$ cat src/rtl/traffic_pkg.sv
// Shared light-code constants, single-light bit positions and the lamp driver FSM states.
package traffic_pkg;

    localparam logic [1:0] LIGHT_RED    = 2'b00;
    localparam logic [1:0] LIGHT_YELLOW = 2'b01;
    localparam logic [1:0] LIGHT_GREEN  = 2'b10;
    localparam logic [1:0] LIGHT_FLASH  = 2'b11;

    localparam int SL_WALK_TV  = 0;
    localparam int SL_WALK_NN  = 1;
    localparam int SL_WALK_NS  = 2;
    localparam int SL_ARROW_TV = 3;
    localparam int SL_ARROW_NN = 4;
    localparam int SL_ARROW_NS = 5;

    typedef enum logic [1:0] {
        ST_NORMAL  = 2'd0,
        ST_FILTER  = 2'd1,
        ST_FAULT   = 2'd2,
        ST_RECOVER = 2'd3
    } drv_state_t;

    // Head code to {green, yellow, red}; flashing yellow follows the blink phase.
    function automatic logic [2:0] decode_head(input logic [1:0] code, input logic blink_on);
        logic [2:0] lamps;
        lamps = 3'b001;
        case (code)
            LIGHT_RED:    lamps = 3'b001;
            LIGHT_YELLOW: lamps = 3'b010;
            LIGHT_GREEN:  lamps = 3'b100;
            LIGHT_FLASH:  lamps = {1'b0, blink_on, 1'b0};
            default:      lamps = 3'b001;
        endcase
        return lamps;
    endfunction

endpackage

$ cat src/rtl/lamp_safety_driver_if.sv
// Controller-command and lamp-pin bundle between the traffic controller and the lamp driver.
interface lamp_safety_driver_if;
    logic [1:0] lightNN;
    logic [1:0] lightNS;
    logic [1:0] lightTv;
    logic [5:0] singleLights;
    logic       clearFault;
    logic [2:0] lampsNN;
    logic [2:0] lampsNS;
    logic [2:0] lampsTv;
    logic [2:0] walkLamps;
    logic [2:0] dontWalkLamps;
    logic [2:0] arrowLamps;
    logic       fault;
    logic [2:0] faultCode;

    modport master (
        output lightNN, lightNS, lightTv, singleLights, clearFault,
        input  lampsNN, lampsNS, lampsTv, walkLamps, dontWalkLamps, arrowLamps, fault, faultCode
    );

    modport slave (
        input  lightNN, lightNS, lightTv, singleLights, clearFault,
        output lampsNN, lampsNS, lampsTv, walkLamps, dontWalkLamps, arrowLamps, fault, faultCode
    );
endinterface

$ cat src/rtl/blink_gen.sv
// Free-running blink phase: blinkOn toggles every BLINK_HALF cycles, starting high out of reset.
module blink_gen #(
    parameter int unsigned BLINK_HALF = 25_000_000
) (
    input  logic clk,
    input  logic reset,
    output logic blinkOn
);
    localparam int CW = $clog2(BLINK_HALF - 1) + 1;

    logic [CW-1:0] r_blinkCnt;
    logic          r_blinkOn;

    always_ff @(posedge clk or posedge reset) begin
        if (reset) begin
            r_blinkCnt <= '0;
            r_blinkOn  <= 1'b1;
        end else if (r_blinkCnt == CW'(BLINK_HALF - 1)) begin
            r_blinkCnt <= '0;
            r_blinkOn  <= ~r_blinkOn;
        end else begin
            r_blinkCnt <= r_blinkCnt + 1'b1;
        end
    end

    assign blinkOn = r_blinkOn;
endmodule

$ cat src/rtl/lamp_safety_driver.sv
// Lamp decoder with conflict monitor: persistent unsafe commands latch a flashing-yellow fault
// that only an operator clear (followed by an all-red hold) can release.
module lamp_safety_driver
    import traffic_pkg::*;
#(
    parameter int unsigned BLINK_HALF      = 25_000_000,
    parameter int unsigned CONFLICT_FILTER = 4,
    parameter int unsigned ALLRED_CYCLES   = 50_000_000
) (
    input  logic                 clk,
    input  logic                 reset,
    lamp_safety_driver_if.slave  bus
);
    localparam int FW = $clog2(CONFLICT_FILTER) + 1;
    localparam int AW = $clog2(ALLRED_CYCLES - 1) + 1;

    drv_state_t r_state, w_stateNxt;
    logic [FW-1:0] r_filterCnt, w_filterNxt, w_filterInc;
    logic [AW-1:0] r_allRedCnt, w_allRedNxt;
    logic [2:0]    r_codeAcc, w_codeAccNxt;
    logic [2:0]    r_faultCode, w_faultCodeNxt;
    logic [2:0]    w_c;
    logic          w_conf, w_blinkOn;
    logic          w_tvNotRed, w_nnGo, w_nsGo, w_tvGo;
    logic [2:0]    w_lampsNN, w_lampsNS, w_lampsTv, w_walk, w_dontWalk, w_arrow;
    logic          w_fault;
    logic [2:0]    r_lampsNN, r_lampsNS, r_lampsTv, r_walk, r_dontWalk, r_arrow;
    logic          r_fault;

    blink_gen #(.BLINK_HALF(BLINK_HALF)) u_blink (
        .clk     (clk),
        .reset   (reset),
        .blinkOn (w_blinkOn)
    );

    // "Go" means green or yellow; flashing yellow only matters through the not-red test.
    assign w_tvNotRed = (bus.lightTv != LIGHT_RED);
    assign w_tvGo     = (bus.lightTv == LIGHT_GREEN) || (bus.lightTv == LIGHT_YELLOW);
    assign w_nnGo     = (bus.lightNN == LIGHT_GREEN) || (bus.lightNN == LIGHT_YELLOW);
    assign w_nsGo     = (bus.lightNS == LIGHT_GREEN) || (bus.lightNS == LIGHT_YELLOW);

    assign w_c[0] = w_tvNotRed && ((bus.lightNN != LIGHT_RED) || (bus.lightNS != LIGHT_RED));
    assign w_c[1] = (bus.singleLights[SL_WALK_TV] && w_tvGo)
                 || (bus.singleLights[SL_WALK_NN] && (w_nnGo || w_tvNotRed))
                 || (bus.singleLights[SL_WALK_NS] && (w_nsGo || w_tvNotRed));
    assign w_c[2] = (bus.singleLights[SL_ARROW_TV]
                     && ((bus.lightNN == LIGHT_GREEN) || (bus.lightNS == LIGHT_GREEN)))
                 || ((bus.singleLights[SL_ARROW_NN] || bus.singleLights[SL_ARROW_NS])
                     && (bus.lightTv == LIGHT_GREEN));
    assign w_conf = |w_c;
    assign w_filterInc = r_filterCnt + 1'b1;

    always_comb begin
        w_stateNxt     = r_state;
        w_filterNxt    = r_filterCnt;
        w_allRedNxt    = r_allRedCnt;
        w_codeAccNxt   = r_codeAcc;
        w_faultCodeNxt = r_faultCode;
        case (r_state)
            ST_NORMAL: begin
                if (w_conf) begin
                    if (CONFLICT_FILTER <= 1) begin
                        w_stateNxt     = ST_FAULT;
                        w_faultCodeNxt = w_c;
                    end else begin
                        w_stateNxt   = ST_FILTER;
                        w_filterNxt  = FW'(1);
                        w_codeAccNxt = w_c;
                    end
                end
            end
            ST_FILTER: begin
                if (!w_conf) begin
                    w_stateNxt   = ST_NORMAL;
                    w_filterNxt  = '0;
                    w_codeAccNxt = '0;
                end else if (w_filterInc == FW'(CONFLICT_FILTER)) begin
                    w_stateNxt     = ST_FAULT;
                    w_filterNxt    = '0;
                    w_codeAccNxt   = '0;
                    w_faultCodeNxt = r_codeAcc | w_c;
                end else begin
                    w_filterNxt  = w_filterInc;
                    w_codeAccNxt = r_codeAcc | w_c;
                end
            end
            ST_FAULT: begin
                if (bus.clearFault && !w_conf) begin
                    w_stateNxt  = ST_RECOVER;
                    w_allRedNxt = '0;
                end
            end
            ST_RECOVER: begin
                if (w_conf) begin
                    w_stateNxt     = ST_FAULT;
                    w_faultCodeNxt = r_faultCode | w_c;
                end else if (r_allRedCnt == AW'(ALLRED_CYCLES - 1)) begin
                    w_stateNxt     = ST_NORMAL;
                    w_allRedNxt    = '0;
                    w_faultCodeNxt = '0;
                end else begin
                    w_allRedNxt = r_allRedCnt + 1'b1;
                end
            end
            default: w_stateNxt = ST_NORMAL;
        endcase
    end

    // Lamp image follows the state being entered so the pins change together with the state.
    always_comb begin
        w_lampsNN  = 3'b001;
        w_lampsNS  = 3'b001;
        w_lampsTv  = 3'b001;
        w_walk     = 3'b000;
        w_dontWalk = 3'b111;
        w_arrow    = 3'b000;
        w_fault    = 1'b0;
        case (w_stateNxt)
            ST_NORMAL, ST_FILTER: begin
                w_lampsNN  = decode_head(bus.lightNN, w_blinkOn);
                w_lampsNS  = decode_head(bus.lightNS, w_blinkOn);
                w_lampsTv  = decode_head(bus.lightTv, w_blinkOn);
                w_walk     = bus.singleLights[SL_WALK_NS:SL_WALK_TV];
                w_dontWalk = ~bus.singleLights[SL_WALK_NS:SL_WALK_TV];
                w_arrow    = bus.singleLights[SL_ARROW_NS:SL_ARROW_TV];
            end
            ST_FAULT: begin
                w_lampsNN = {1'b0, w_blinkOn, 1'b0};
                w_lampsNS = {1'b0, w_blinkOn, 1'b0};
                w_lampsTv = {1'b0, w_blinkOn, 1'b0};
                w_fault   = 1'b1;
            end
            default: w_fault = 1'b1;
        endcase
    end

    always_ff @(posedge clk or posedge reset) begin
        if (reset) begin
            r_state     <= ST_NORMAL;
            r_filterCnt <= '0;
            r_allRedCnt <= '0;
            r_codeAcc   <= '0;
            r_faultCode <= '0;
            r_lampsNN   <= 3'b001;
            r_lampsNS   <= 3'b001;
            r_lampsTv   <= 3'b001;
            r_walk      <= 3'b000;
            r_dontWalk  <= 3'b111;
            r_arrow     <= 3'b000;
            r_fault     <= 1'b0;
        end else begin
            r_state     <= w_stateNxt;
            r_filterCnt <= w_filterNxt;
            r_allRedCnt <= w_allRedNxt;
            r_codeAcc   <= w_codeAccNxt;
            r_faultCode <= w_faultCodeNxt;
            r_lampsNN   <= w_lampsNN;
            r_lampsNS   <= w_lampsNS;
            r_lampsTv   <= w_lampsTv;
            r_walk      <= w_walk;
            r_dontWalk  <= w_dontWalk;
            r_arrow     <= w_arrow;
            r_fault     <= w_fault;
        end
    end

    assign bus.lampsNN       = r_lampsNN;
    assign bus.lampsNS       = r_lampsNS;
    assign bus.lampsTv       = r_lampsTv;
    assign bus.walkLamps     = r_walk;
    assign bus.dontWalkLamps = r_dontWalk;
    assign bus.arrowLamps    = r_arrow;
    assign bus.fault         = r_fault;
    assign bus.faultCode     = r_faultCode;
endmodule

$ cat src/flat_wrapper.sv
// flat-port wrapper written by rule: the top's interface ports become plain ports
module lamp_safety_driver_flat import traffic_pkg::*;
#(
    parameter int unsigned BLINK_HALF      = 25_000_000,
    parameter int unsigned CONFLICT_FILTER = 4,
    parameter int unsigned ALLRED_CYCLES   = 50_000_000
)
  (clk, reset, bus_lightNN, bus_lightNS, bus_lightTv, bus_singleLights, bus_clearFault, bus_lampsNN, bus_lampsNS, bus_lampsTv, bus_walkLamps, bus_dontWalkLamps, bus_arrowLamps, bus_fault, bus_faultCode);
  lamp_safety_driver_if bus_i ();
  input  logic clk;
  input  logic reset;
  input wire logic [$bits(bus_i.lightNN)-1:0] bus_lightNN;
  input wire logic [$bits(bus_i.lightNS)-1:0] bus_lightNS;
  input wire logic [$bits(bus_i.lightTv)-1:0] bus_lightTv;
  input wire logic [$bits(bus_i.singleLights)-1:0] bus_singleLights;
  input wire logic [$bits(bus_i.clearFault)-1:0] bus_clearFault;
  output wire logic [$bits(bus_i.lampsNN)-1:0] bus_lampsNN;
  output wire logic [$bits(bus_i.lampsNS)-1:0] bus_lampsNS;
  output wire logic [$bits(bus_i.lampsTv)-1:0] bus_lampsTv;
  output wire logic [$bits(bus_i.walkLamps)-1:0] bus_walkLamps;
  output wire logic [$bits(bus_i.dontWalkLamps)-1:0] bus_dontWalkLamps;
  output wire logic [$bits(bus_i.arrowLamps)-1:0] bus_arrowLamps;
  output wire logic [$bits(bus_i.fault)-1:0] bus_fault;
  output wire logic [$bits(bus_i.faultCode)-1:0] bus_faultCode;
  assign bus_i.lightNN = bus_lightNN;
  assign bus_i.lightNS = bus_lightNS;
  assign bus_i.lightTv = bus_lightTv;
  assign bus_i.singleLights = bus_singleLights;
  assign bus_i.clearFault = bus_clearFault;
  assign bus_lampsNN = bus_i.lampsNN;
  assign bus_lampsNS = bus_i.lampsNS;
  assign bus_lampsTv = bus_i.lampsTv;
  assign bus_walkLamps = bus_i.walkLamps;
  assign bus_dontWalkLamps = bus_i.dontWalkLamps;
  assign bus_arrowLamps = bus_i.arrowLamps;
  assign bus_fault = bus_i.fault;
  assign bus_faultCode = bus_i.faultCode;
  lamp_safety_driver #(.BLINK_HALF(BLINK_HALF), .CONFLICT_FILTER(CONFLICT_FILTER), .ALLRED_CYCLES(ALLRED_CYCLES)) u_core (.clk(clk), .reset(reset), .bus(bus_i));
endmodule
$ cat config.mk
export PLATFORM = ihp-sg13g2
export DESIGN_NAME = lamp_safety_driver_flat
export DESIGN_NICKNAME = d
export VERILOG_FILES = /design/src/rtl/traffic_pkg.sv /design/src/rtl/lamp_safety_driver_if.sv /design/src/rtl/blink_gen.sv /design/src/rtl/lamp_safety_driver.sv /design/src/flat_wrapper.sv
export SDC_FILE = /design/constraint.sdc
export NUM_CORES = 1
export LEC_CHECK = 0
export ABC_AREA = 1
export BUFFER_PORTS_ARGS = -buffer_cell sg13g2_buf_4
export CAP_MARGIN = 0
export CORE_UTILIZATION = 30
export CTS_CLUSTER_SIZE = 7
export DETAILED_ROUTE_END_ITERATION = 6
export GPL_TIMING_DRIVEN = 0
export PLACE_DENSITY = 0.6
export SLEW_MARGIN = 20
export SYNTH_ARGS = -nofsm -noshare
export SYNTH_HDL_FRONTEND = slang
export SYNTH_HIERARCHICAL = 1
export SYNTH_SLANG_ARGS = --single-unit
$ cat constraint.sdc
create_clock -name clk -period 1.6 [get_ports clk]
set_clock_uncertainty 0.2 [all_clocks]
set_input_delay 0.16 -clock clk [delete_from_list [all_inputs] [get_ports clk]]
set_output_delay 0.16 -clock clk [all_outputs]
set_load 0.05 [all_outputs]
==> impl_summary.log, run 1 <==
INFO  metric post-synth-top-area-fraction = 55.60%
INFO  metric worst_hold_slack = 60.99 ps
INFO  metric totalNegativeSetupSlack = -3358 ps
INFO  metric metal2_length = 8644 µm
INFO  metric share_clk_of_total_power = 40.4%
INFO  metric slew-limit-headroom = 88.07%
INFO  metric number_of_global_route_vias_before_repair = 3880
INFO  metric worst_slew_pin_slew = 299.1 ps
INFO  metric pins_over_their_fanout_limit = 1
INFO  metric timing_max_transition_violations_final = 0
INFO  metric grt_pass1_wl = 24060 µm
INFO  metric fmax = 539.7 MHz
INFO  metric synth.net_count = 495
INFO  metric hpwlAfterDp = 9564 µm
INFO  metric wl_metal4 = 484 µm
INFO  metric start_util = 31.10%
INFO  metric crit_type = register to register
INFO  metric top_signal_layer_used = Metal4
INFO  metric maximum_number_of_pins_on_one_net_before_global_route_repair = 17
INFO  metric drt_iter0_drc = 208
INFO  metric postRouteAntennaNets = 0
INFO  metric fp.dieArea = 36530 µm²
INFO  metric synth.avg_cell_area = 15.24 µm²
INFO  metric layout_min_cycle_time = 1853 ps
INFO  metric outcome = finished, violations left
INFO  metric worstSkewPairLatency = 300 ps
INFO  metric drt_drc_violations_left = 0
INFO  metric dr.pass1.iters = 4
INFO  metric well_tap_count = 0
INFO  metric setup_viol_count_final = 44
INFO  metric cts.sinks = 83
INFO  metric die_y = 191.1 µm
INFO  metric hold_viol = 0
INFO  metric post_synthesis_sequential_area_ratio = 55.60%
INFO  metric fin_nets = 671
INFO  metric port_buffers = 36
INFO  metric proportion_of_total_power_due_to_net_switching = 16.69%
INFO  metric routedWlPerCell = 22.17 µm
INFO  metric place.gp.congestion = 0.4355
INFO  metric report.power.total = 0.005474 W
INFO  metric numCtsBuffers = 17
INFO  metric finalWirelength = 14790 µm
INFO  metric insertedDiodeCount = 0
INFO  metric layout.filler_cells = 1397
INFO  metric start_kind = register
INFO  metric final_min_period_over_clock_period = 115.8%
INFO  metric grt_use_total = 5.565%
INFO  metric cts.path.max_buffers = 2
INFO  metric powerDensity = 533.6 nW/µm²
INFO  metric vias_per_cell = 5.643
INFO  metric hold_class = primary input to async pin
INFO  metric synth.cell_area = 7314 µm²
INFO  metric cts_tree = built
INFO  metric crit_required = 1570 ps
INFO  metric yosysWarningCount = 5
INFO  metric metal3RoutedLength = 5656 µm
INFO  metric globalRoute.totalOverflow = 0
INFO  metric most_common_flop_cell_mapped_by_yosys = sg13g2_dfrbpq_1
INFO  metric yosysTopAreaCell = sg13g2_dfrbpq_1
INFO  metric seq_power_share = 53.9%
INFO  metric area.growth.synth_to_final = 40.26%
INFO  metric cts.root.buffer_cell = sg13g2_buf_8
INFO  metric worst_setup_hold_path_clk_slew = 30 ps
INFO  metric total_switching_power = 0.0009138 W
INFO  metric maxCapViolations = 0
INFO  metric postLayoutSetupSlackWorst = -252.9 ps
INFO  metric rsz0062_at_grt = yes
INFO  metric routed-via-count = 3764
INFO  metric cp.arrival = 1830 ps
INFO  metric pwr-share-comb = 5.8%
INFO  metric htree_levels = 4
INFO  metric violations = fanout limit, setup timing
INFO  metric p_leak = 902.1 nW
INFO  metric synth-seq-cells = 83
INFO  metric core_area = 23510 µm²
INFO  metric die_w = 191.1 µm
INFO  metric yosys.cell_types.count = 27
INFO  metric fin_cells = 667
INFO  metric drive_above_1_share = 27.44%
INFO  metric design.portCount = 37
INFO  metric critical_path.max_fanout = 4
INFO  metric postSynthCellCount = 480
INFO  metric intPower = 0.004560 W
INFO  metric grt_antenna_before_repair = 0
INFO  metric placed_cells_incl_taps = 532
INFO  metric critPathCaptureType = register
INFO  metric vdd.ir_drop.worst = 12.18 mV
INFO  metric yosys-top-cells-area = sg13g2_dfrbpq_1, sg13g2_nand2_1, sg13g2_nor2_1
INFO  metric floorplan_row_count = 40
-- critical path: stages (launching register included) --
cell	delay, ps
sg13g2_dfrbpq_2	180
sg13g2_inv_1	40
sg13g2_nor3_2	100
sg13g2_nand4_1	160
sg13g2_nor3_2	120
sg13g2_buf_1	100
sg13g2_nand4_1	150
sg13g2_buf_1	110
sg13g2_nor2b_1	70
sg13g2_nand3_1	130
sg13g2_nor3_2	160
sg13g2_nand3_1	110
sg13g2_nand2_1	50
sg13g2_nand2_1	50
-- routing by layer --
metal / vias to the layer above / global-route usage (%)
Metal3: 84 / 8.074
Metal5: - / 0
Metal2: 1683 / 14.61
Metal1: 1997 / -
Metal4: 0 / 0.3168
-- layout make-up --
| type | count | area (µm²) | area share [%] |
|---|---|---|---|
| Buffer | 2 | 23.59 | 0.2299 |
| Multi-Input combinational cell | 314 | 3128 | 30.49 |
| Timing Repair Buffer | 157 | 1736 | 16.93 |
| Inverter | 81 | 469.9 | 4.581 |
| Sequential cell | 83 | 4081 | 39.78 |
| Clock buffer | 17 | 749.3 | 7.305 |
| Clock inverter | 13 | 70.76 | 0.6898 |
-- final timing paths --
check	cells past startpoint	end	from	slack, ps
setup / recovery	13	u_core/u_blink/r_blinkCnt[23]	u_core/u_blink/r_blinkCnt[2]	-250
hold / removal	3	u_core/u_blink/r_blinkCnt[17]	reset	60
setup reg to reg	13	u_core/u_blink/r_blinkCnt[23]	u_core/u_blink/r_blinkCnt[2]	-250
hold reg to reg	1	u_core/u_blink/blinkOn	u_core/u_blink/blinkOn	90
max in group asynchronous	5	u_core/bus.walkLamps[0]	reset	560
min in group clk	5	u_core/r_codeAcc[2]	bus_singleLights[3]	60
-- registers in the layout, indices dropped and copies added, names as in the netlist --
signal / count
u_core/bus.walkLamps: 3
u_core/u_blink/blinkOn: 1
u_core/r_codeAcc: 3
u_core/bus.dontWalkLamps: 3
u_core/bus.lampsTv: 3
u_core/bus.arrowLamps: 3
u_core/r_allRedCnt: 27
u_core/bus.lampsNS: 3
u_core/bus.lampsNN: 3
u_core/u_blink/r_blinkCnt: 26
u_core/r_filterCnt: 3
u_core/bus.faultCode: 3
u_core/r_state: 2
-- what timing repair did --
item | CTS | global route
setup buffers | 97 | 38
resized for setup | 51 | 71
hold buffers | 17 | 0
pin swaps | 40 | 52
hold endpoints to repair | 18 | 0
endpoints found under the setup margin | 58 | 63
-- power by group through the flow --
stage / clock, W / sequential (W) / combinational [W]
floorplan: 0 / 0.00300 / 0.000133
global placement: 0 / 0.00297 / 0.000252
detailed placement: 0 / 0.00297 / 0.000267
CTS: 0.00224 / 0.00295 / 0.000303
global route: 0.00233 / 0.00296 / 0.000348
finish: 0.00221 / 0.00295 / 0.000315
-- kinds of logic after synthesis --
group	share of synthesized area, %
AOI/OAI and AO/OA	7.069
buffers and inverters	6.351
and+or+nand+nor	29.60
xor gates and xnor gates	1.389
DFF	55.60
-- stage by stage --
step | setup WS [ps] | area [µm²] | utilization (%)
after floorplan | -41.22 | 7321 | -
after global placement | -356.3 | 7844 | 33.36
after detailed placement | -630.8 | 7960 | 33.85
after CTS | -218.2 | 9910 | 42.15
after global routing | -363.2 | 10260 | 43.63
final | -252.9 | 10260 | 43.63
-- cells in the mapped netlist, drive strengths merged (3+ instances only) --
master	number
nand4	14
nand2	77
nor3	41
nand3	20
dfrbpq	83
a22oi	3
nor2b	13
a21oi	32
nand3b	3
nor2	69
nor4	5
inv	81
xnor2	6
and2	4
and3	4
o21ai	17
-- placed cells by master (no fill, tap or decap) --
cell,count
sg13g2_nor4_2,2
sg13g2_and2_1,4
sg13g2_nor2_1,42
sg13g2_nand2b_1,2
sg13g2_a21o_1,2
sg13g2_dfrbpq_1,75
sg13g2_nor3_1,16
sg13g2_and3_1,4
sg13g2_nand3b_1,3
sg13g2_nand2_1,59
sg13g2_nor2_2,27
sg13g2_a221oi_1,1
sg13g2_xnor2_1,6
sg13g2_buf_16,16
sg13g2_nor3_2,25
sg13g2_nor4_1,3
sg13g2_a21oi_1,24
sg13g2_xor2_1,1
sg13g2_nand2_2,18
sg13g2_buf_8,10
sg13g2_a21oi_2,8
sg13g2_nor2b_2,5
sg13g2_nand4_1,14
sg13g2_o21ai_1,17
sg13g2_nor2b_1,8
sg13g2_inv_4,3
sg13g2_buf_2,16
sg13g2_dfrbpq_2,8
sg13g2_buf_4,38
sg13g2_inv_2,7
sg13g2_inv_1,84
sg13g2_dlygate4sd3_1,17
sg13g2_nand3_1,20
sg13g2_buf_1,79
sg13g2_a22oi_1,3
(Power assumes the default switching activity.)
==> run 2: changes to the inputs <==
- CORE_UTILIZATION: 30 -> 50
- PLACE_DENSITY: 0.6 -> 0.86
==> run 2 against run 1 <==
The run still ends with fanout limit, setup timing unresolved. Sequential power is essentially flat. Setup slack improved by 7.2 ps. Sequential share of layout area up 2.0 points. Combinational power fell by 2%. Die area down 33%. Count of clock-buffer cells in the layout is 2 higher. Final cell count is 0.15% higher. Via count up 10%. Worst hold slack lost 40 ps. Register-to-register slack barely moved. Core utilization increased by 26 points. Critical path depth increased by 3. Largest power group unchanged.
==> impl_summary.log, run 2 (synthesis gave the netlist of run 1 again) <==
INFO  metric place.gp.congestion = 0.4355 (unchanged)
INFO  metric postLayoutSetupSlackWorst = -245.8 ps (was -252.9 ps)
INFO  metric layout.cells.most_common_list = sg13g2_inv_1, sg13g2_buf_1, sg13g2_dfrbpq_1 (unchanged)
INFO  metric final_area = 9783 µm² (was 10260 µm²)
INFO  metric setup_viol_count_final = 24 (was 44)
INFO  metric final_min_period_over_clock_period = 115.4% (was 115.8%)
INFO  metric dr.pass1.iters = 5 (was 4)
INFO  metric hpwlAfterDp = 9147 µm (was 9564 µm)
INFO  metric max_flop_register = u_core/r_allRedCnt (unchanged)
INFO  metric cts.path.max_buffers = 2 (unchanged)
INFO  metric globalRoute.totalOverflow = 0 (unchanged)
INFO  metric crit_type = register to register (unchanged)
INFO  metric p_leak = 351.7 nW (was 902.1 nW)
INFO  metric vdd.ir_drop.worst = 10.75 mV (was 12.18 mV)
INFO  metric grt_use_total = 8.680% (was 5.565%)
INFO  metric well_tap_count = 0 (unchanged)
INFO  metric layout_top_registers = u_core/r_allRedCnt (27), u_core/u_blink/r_blinkCnt (26) (unchanged)
INFO  metric violations = fanout limit, setup timing (unchanged)
INFO  metric rsz0062_at_grt = yes (unchanged)
INFO  metric drive_above_1_share = 25.30% (was 27.44%)
INFO  metric critPathCaptureType = register (unchanged)
INFO  metric fp.dieArea = 24320 µm² (was 36530 µm²)
INFO  metric r2r_end = u_core/u_blink/r_blinkCnt[7] (was u_core/u_blink/r_blinkCnt[23])
INFO  metric totalNegativeSetupSlack = -2735 ps (was -3358 ps)
INFO  metric cts.sinks = 83 (unchanged)
INFO  metric maximum_number_of_pins_on_one_net_before_global_route_repair = 17 (unchanged)
INFO  metric insertedDiodeCount = 0 (unchanged)
INFO  metric maxCapViolations = 0 (unchanged)
INFO  metric numCtsBuffers = 17 (unchanged)
INFO  metric drt_drc_violations_left = 0 (unchanged)
INFO  metric area.growth.synth_to_final = 33.76% (was 40.26%)
INFO  metric fin_util = 69.30% (was 43.63%)
INFO  metric pins_over_their_fanout_limit = 1 (unchanged)
INFO  metric die_y = 155.9 µm (was 191.1 µm)
INFO  metric worst_slew_pin_slew = 277.0 ps (was 299.1 ps)
INFO  metric die_w = 155.9 µm (was 191.1 µm)
INFO  metric cts.root.buffer_cell = sg13g2_buf_4 (was sg13g2_buf_8)
INFO  metric htree_levels = 4 (unchanged)
INFO  metric start_util = 51.81% (was 31.10%)
INFO  metric hold_viol = 0 (unchanged)
INFO  metric cp.arrival = 1860 ps (was 1830 ps)
INFO  metric r2r_setup_slack = -250 ps (about the same)
INFO  metric worst_setup_hold_path_clk_slew = 40 ps (was 30 ps)
INFO  metric grt_pass1_wl = 24270 µm (was 24060 µm)
INFO  metric outcome = finished, violations left (unchanged)
INFO  metric detailed_place.area = 7960 µm² (unchanged)
INFO  metric reg2regPathDepth = 16 (was 13)
INFO  metric grt_antenna_before_repair = 0 (unchanged)
INFO  metric crit_required = 1610 ps (was 1570 ps)
INFO  metric fin_nets = 670 (was 671)
INFO  metric r2r_start = u_core/u_blink/r_blinkCnt[1] (was u_core/u_blink/r_blinkCnt[2])
INFO  metric fmax = 541.8 MHz (was 539.7 MHz)
INFO  metric largest_reg_flops = 27 (unchanged)
INFO  metric worstSkewPairLatency = 340 ps (was 300 ps)
INFO  metric routedWlPerCell = 23.76 µm (was 22.17 µm)
INFO  metric finalWirelength = 15870 µm (was 14790 µm)
INFO  metric routed-via-count = 4153 (was 3764)
INFO  metric hold_class = primary input to async pin (unchanged)
INFO  metric layout_min_cycle_time = 1846 ps (was 1853 ps)
INFO  metric core_area = 14120 µm² (was 23510 µm²)
INFO  metric vias_per_cell = 6.217 (was 5.643)
INFO  metric floorplan_row_count = 31 (was 40)
INFO  metric drt_iter0_drc = 434 (was 208)
INFO  metric design.portCount = 37 (unchanged)
INFO  metric powerDensity = 472.2 nW/µm² (was 533.6 nW/µm²)
INFO  metric report.power.total = 0.004620 W (was 0.005474 W)
INFO  metric most_common_cell_after_layout_fill_and_taps_aside = sg13g2_inv_1 (unchanged)
INFO  metric postRouteAntennaNets = 0 (unchanged)
INFO  metric number_of_global_route_vias_before_repair = 3816 (was 3880)
INFO  metric port_buffers = 36 (unchanged)
INFO  metric cts_tree = built (unchanged)
INFO  metric timing_max_transition_violations_final = 0 (unchanged)
INFO  metric slew-limit-headroom = 88.95% (was 88.07%)
INFO  metric start_kind = register (unchanged)
INFO  metric critical_path.max_fanout = 3 (was 4)
run 2: final cells by class:
cell class | instances | area, µm²
repair buffers | 156 | 1644
clock inverters | 13 | 70.76
fillers | 585 | 4335
inverters | 81 | 455.4
clock buffers | 19 | 406.4
plain buffers | 2 | 23.59
multi-input cells | 314 | 3101
flip-flops and latches | 83 | 4082
run 2: worst max-delay path by stage:
stage                                      start                             to  slack (ps)  depth (start not counted)
floorplan           u_core/u_blink/r_blinkCnt[0]  u_core/u_blink/r_blinkCnt[23]         -40                         11
global placement                           reset         u_core/r_allRedCnt[22]        -320                          2
detailed placement                bus_lightNS[1]         u_core/r_allRedCnt[21]        -590                         15
CTS                 u_core/u_blink/r_blinkCnt[0]  u_core/u_blink/r_blinkCnt[20]        -180                         11
global route        u_core/u_blink/r_blinkCnt[1]  u_core/u_blink/r_blinkCnt[24]        -340                         12
finish              u_core/u_blink/r_blinkCnt[1]   u_core/u_blink/r_blinkCnt[7]        -250                         16
run 2: power breakdown:
part | total (W) | switching, W | internal [W]
clock | 0.00137 | 0.000573 | 0.000793
combinational | 0.000309 | 0.000179 | 0.000129
sequential | 0.00294 | 0.0000420 | 0.00290
run 2: per-layer routing:
layer / vias up / routed length (µm) / track usage (%)
Metal5: - / 1 / 0
Metal3: 250 / 6021 / 11.61
Metal2: 1913 / 8364 / 23.80
Metal4: 2 / 1485 / 0.8459
Metal1: 1988 / - / -
run 2: through the flow:
step | hold WS, ps | cells | setup WS (ps)
finish | 20.49 | 668 | -245.8
global route | 12.99 | 668 | -343.3
CTS | 2.485 | 653 | -180.3
detailed placement | 61.53 | 532 | -594.8
global placement | 57.28 | 516 | -318.0
floorplan | 50.13 | 480 | -41.22
run 2: critical path, cell delays in order (launching register included):
cell             delay [ps]
sg13g2_dfrbpq_2         200
sg13g2_nand2_2           70
sg13g2_nor3_2            90
sg13g2_nand4_1          170
sg13g2_buf_1            130
sg13g2_buf_8             80
sg13g2_buf_1             60
sg13g2_buf_1             60
sg13g2_buf_1             60
sg13g2_buf_1             70
sg13g2_buf_1             60
sg13g2_buf_1             60
sg13g2_buf_1             70
sg13g2_buf_1             70
sg13g2_buf_1             70
sg13g2_buf_2             80
sg13g2_xnor2_1          100
run 2: timing repair:
item	in CTS	in global routing
hold endpoints to repair	19	0
setup endpoints to repair	58	57
gates resized for setup	17	79
setup buffers	72	38
hold buffers	17	0
pin swaps	26	44
==> run 3: changes to the inputs <==
- PLACE_DENSITY: 0.86 -> 0.83
- clock period: 1.6 -> 2.2 ns (I/O delays scaled with it)
==> run 3 against run 2 <==
Non-clock buffer count decreased by 74. Global-route usage is 1.5 points lower. Routed wire length shrank 22%. Sequential share of layout area is 4.6 points higher. The run ends with fanout limit unresolved. Setup slack improved by 340 ps. Design area fell by 10%. Combinational power shrank 32%. Largest cell class unchanged. Sequential power decreased by 27%. First-iteration DRC count is 35% lower. Power shrank 28%. Die area unchanged.
==> impl_summary.log, run 3 (synthesis gave the netlist of run 1 again) <==
INFO  metric most_common_cell_after_layout_fill_and_taps_aside = sg13g2_inv_1 (unchanged)
INFO  metric postLayoutSetupSlackWorst = 93.91 ps (was -245.8 ps)
INFO  metric layout_min_cycle_time = 2106 ps (was 1846 ps)
INFO  metric hold_viol = 0 (unchanged)
INFO  metric crit_required = 2230 ps (was 1610 ps)
INFO  metric cts.sinks = 83 (unchanged)
INFO  metric detailed_place.area = 7967 µm² (was 7960 µm²)
INFO  metric crit_type = register to register (unchanged)
INFO  metric critPathCaptureType = register (unchanged)
INFO  metric cp.arrival = 2130 ps (was 1860 ps)
INFO  metric die_w = 155.9 µm (unchanged)
INFO  metric start_kind = register (unchanged)
INFO  metric setup_viol_count_final = 0 (was 24)
INFO  metric pins_over_their_fanout_limit = 1 (unchanged)
INFO  metric routed-via-count = 3583 (was 4153)
INFO  metric drt_drc_violations_left = 0 (unchanged)
INFO  metric htree_levels = 4 (unchanged)
INFO  metric area.growth.synth_to_final = 20.17% (was 33.76%)
INFO  metric place.gp.congestion = 0.4626 (was 0.4355)
INFO  metric final_area = 8789 µm² (was 9783 µm²)
INFO  metric metal3RoutedLength = 5087 µm (was 6021 µm)
INFO  metric drive_above_1_share = 12.67% (was 25.30%)
INFO  metric proportion_of_total_power_due_to_net_switching = 16.81% (was 17.21%)
INFO  metric totalNegativeSetupSlack = 0 ps (was -2735 ps)
INFO  metric max_flop_register = u_core/r_allRedCnt (unchanged)
INFO  metric maxCapViolations = 0 (unchanged)
INFO  metric worst_slew_pin_slew = 309.1 ps (was 277.0 ps)
INFO  metric outcome = finished, violations left (unchanged)
INFO  metric vdd.ir_drop.worst = 5.098 mV (was 10.75 mV)
INFO  metric worst_setup_hold_path_clk_slew = 40 ps (about the same)
INFO  metric metal2_length = 6609 µm (was 8364 µm)
INFO  metric start_util = 51.81% (unchanged)
INFO  metric grt_use_total = 7.208% (was 8.680%)
INFO  metric cts.root.buffer_cell = sg13g2_buf_4 (unchanged)
INFO  metric postRouteAntennaNets = 0 (unchanged)
INFO  metric top_signal_layer_used = Metal5 (unchanged)
INFO  metric final_min_period_over_clock_period = 95.73% (was 115.4%)
INFO  metric maximum_number_of_pins_on_one_net_before_global_route_repair = 17 (unchanged)
INFO  metric core_area = 14120 µm² (unchanged)
INFO  metric hold_class = primary input to register (was primary input to async pin)
INFO  metric pwr-share-comb = 6.3% (was 6.7%)
INFO  metric critical_path.max_fanout = 6 (was 3)
INFO  metric port_buffers = 36 (unchanged)
INFO  metric fin_nets = 596 (was 670)
INFO  metric routedWlPerCell = 20.90 µm (was 23.76 µm)
INFO  metric dr.pass1.iters = 5 (unchanged)
INFO  metric die_y = 155.9 µm (unchanged)
INFO  metric drt_iter0_drc = 283 (was 434)
INFO  metric vias_per_cell = 6.052 (was 6.217)
INFO  metric fp.dieArea = 24320 µm² (unchanged)
INFO  metric total_switching_power = 0.0005586 W (was 0.0007948 W)
INFO  metric intPower = 0.002765 W (was 0.003824 W)
INFO  metric slew-limit-headroom = 87.67% (was 88.95%)
INFO  metric cts_tree = built (unchanged)
INFO  metric violations = fanout limit (was fanout limit, setup timing)
INFO  metric largest_reg_flops = 27 (unchanged)
INFO  metric powerDensity = 378.2 nW/µm² (was 472.2 nW/µm²)
INFO  metric grt_antenna_before_repair = 0 (unchanged)
INFO  metric design.portCount = 37 (unchanged)
INFO  metric worstSkewPairLatency = 340 ps (about the same)
INFO  metric cts.path.max_buffers = 2 (unchanged)
INFO  metric fmax = 474.8 MHz (was 541.8 MHz)
INFO  metric number_of_global_route_vias_before_repair = 3434 (was 3816)
INFO  metric wl_metal4 = 670 µm (was 1485 µm)
INFO  metric p_leak = 390.8 nW (was 351.7 nW)
INFO  metric layout.cells.most_common_list = sg13g2_inv_1, sg13g2_dfrbpq_1, sg13g2_nand2_1 (was sg13g2_inv_1, sg13g2_buf_1, sg13g2_dfrbpq_1)
INFO  metric numCtsBuffers = 17 (unchanged)
INFO  metric floorplan_row_count = 31 (unchanged)
INFO  metric globalRoute.totalOverflow = 0 (unchanged)
INFO  metric hpwlAfterDp = 8946 µm (was 9147 µm)
INFO  metric fin_util = 62.25% (was 69.30%)
INFO  metric share_clk_of_total_power = 29.2% (was 29.6%)
INFO  metric timing_max_transition_violations_final = 0 (unchanged)
INFO  metric dp_worst_setup_slack = -53.86 ps (was -594.8 ps)
INFO  metric layout_top_registers = u_core/r_allRedCnt (27), u_core/u_blink/r_blinkCnt (26) (unchanged)
INFO  metric well_tap_count = 0 (unchanged)
INFO  metric finalWirelength = 12370 µm (was 15870 µm)
INFO  metric seq_power_share = 64.4% (was 63.7%)
INFO  metric grt_pass1_wl = 20340 µm (was 24270 µm)
INFO  metric insertedDiodeCount = 0 (unchanged)
## run 3: metal layers
layer	vias up	track usage [%]
Metal1	1839	-
Metal2	1607	19.14
Metal3	135	10.49
Metal4	2	0.2256
Metal5	-	0
## run 3: repair_timing
action                                  CTS  global route
setup buffers                             0            12
resized for setup                         0             5
hold buffers                             16             0
hold endpoints to repair                 17             0
endpoints found under the setup margin    0            14
## run 3: cell type report
type,instances,area (µm²)
multi-input cells,314,2787
clock buffers,17,391.9
inverters,81,444.5
clock inverters,13,70.76
plain buffers,2,21.77
fillers,689,5329
repair buffers,82,1005
flip-flops and latches,83,4068
## run 3: power by group through the flow
stage,clock [W],combinational [W],sequential (W)
floorplan,0,0.0000969,0.00218
CTS,0.000985,0.000207,0.00214
detailed placement,0,0.000190,0.00216
global route,0.00105,0.000230,0.00214
global placement,0,0.000178,0.00216
finish,0.000972,0.000211,0.00214
## run 3: critical path, stage by stage (launching register included)
cell and delay (ps):
sg13g2_dfrbpq_2 220, sg13g2_nand2_2 60, sg13g2_nor2_2 100, sg13g2_nand4_1 250, sg13g2_nor2_1 110, sg13g2_nand3_1 130, sg13g2_nand2_1 110, sg13g2_nand3_1 180
sg13g2_inv_2 90, sg13g2_nand3_1 90, sg13g2_dlygate4sd3_1 410, sg13g2_nand2_1 40
## run 3: path summary, 6_finish.rpt
kind / from / end / slack (ps) / cells past startpoint
max reg2reg: u_core/r_allRedCnt[0] / u_core/bus.lampsTv[1] / 90 / 11
max: u_core/r_allRedCnt[0] / u_core/bus.lampsTv[1] / 90 / 11
min reg2reg: u_core/u_blink/blinkOn / u_core/u_blink/blinkOn / 90 / 1
min: bus_lightTv[0] / u_core/bus.lampsTv[0] / 30 / 4
max in group asynchronous: reset / u_core/bus.dontWalkLamps[1] / 1170 / 5
min in group asynchronous: reset / u_core/r_state[0] / 140 / 3
## run 3: stage by stage
stage,total power (W),hold slack (ps),cells
global route,0.003423,19.19,592
finish,0.003324,32.15,592
detailed placement,0.002350,78.07,534
floorplan,0.002276,59.94,480
CTS,0.003331,2.975,580
global placement,0.002339,70.18,516
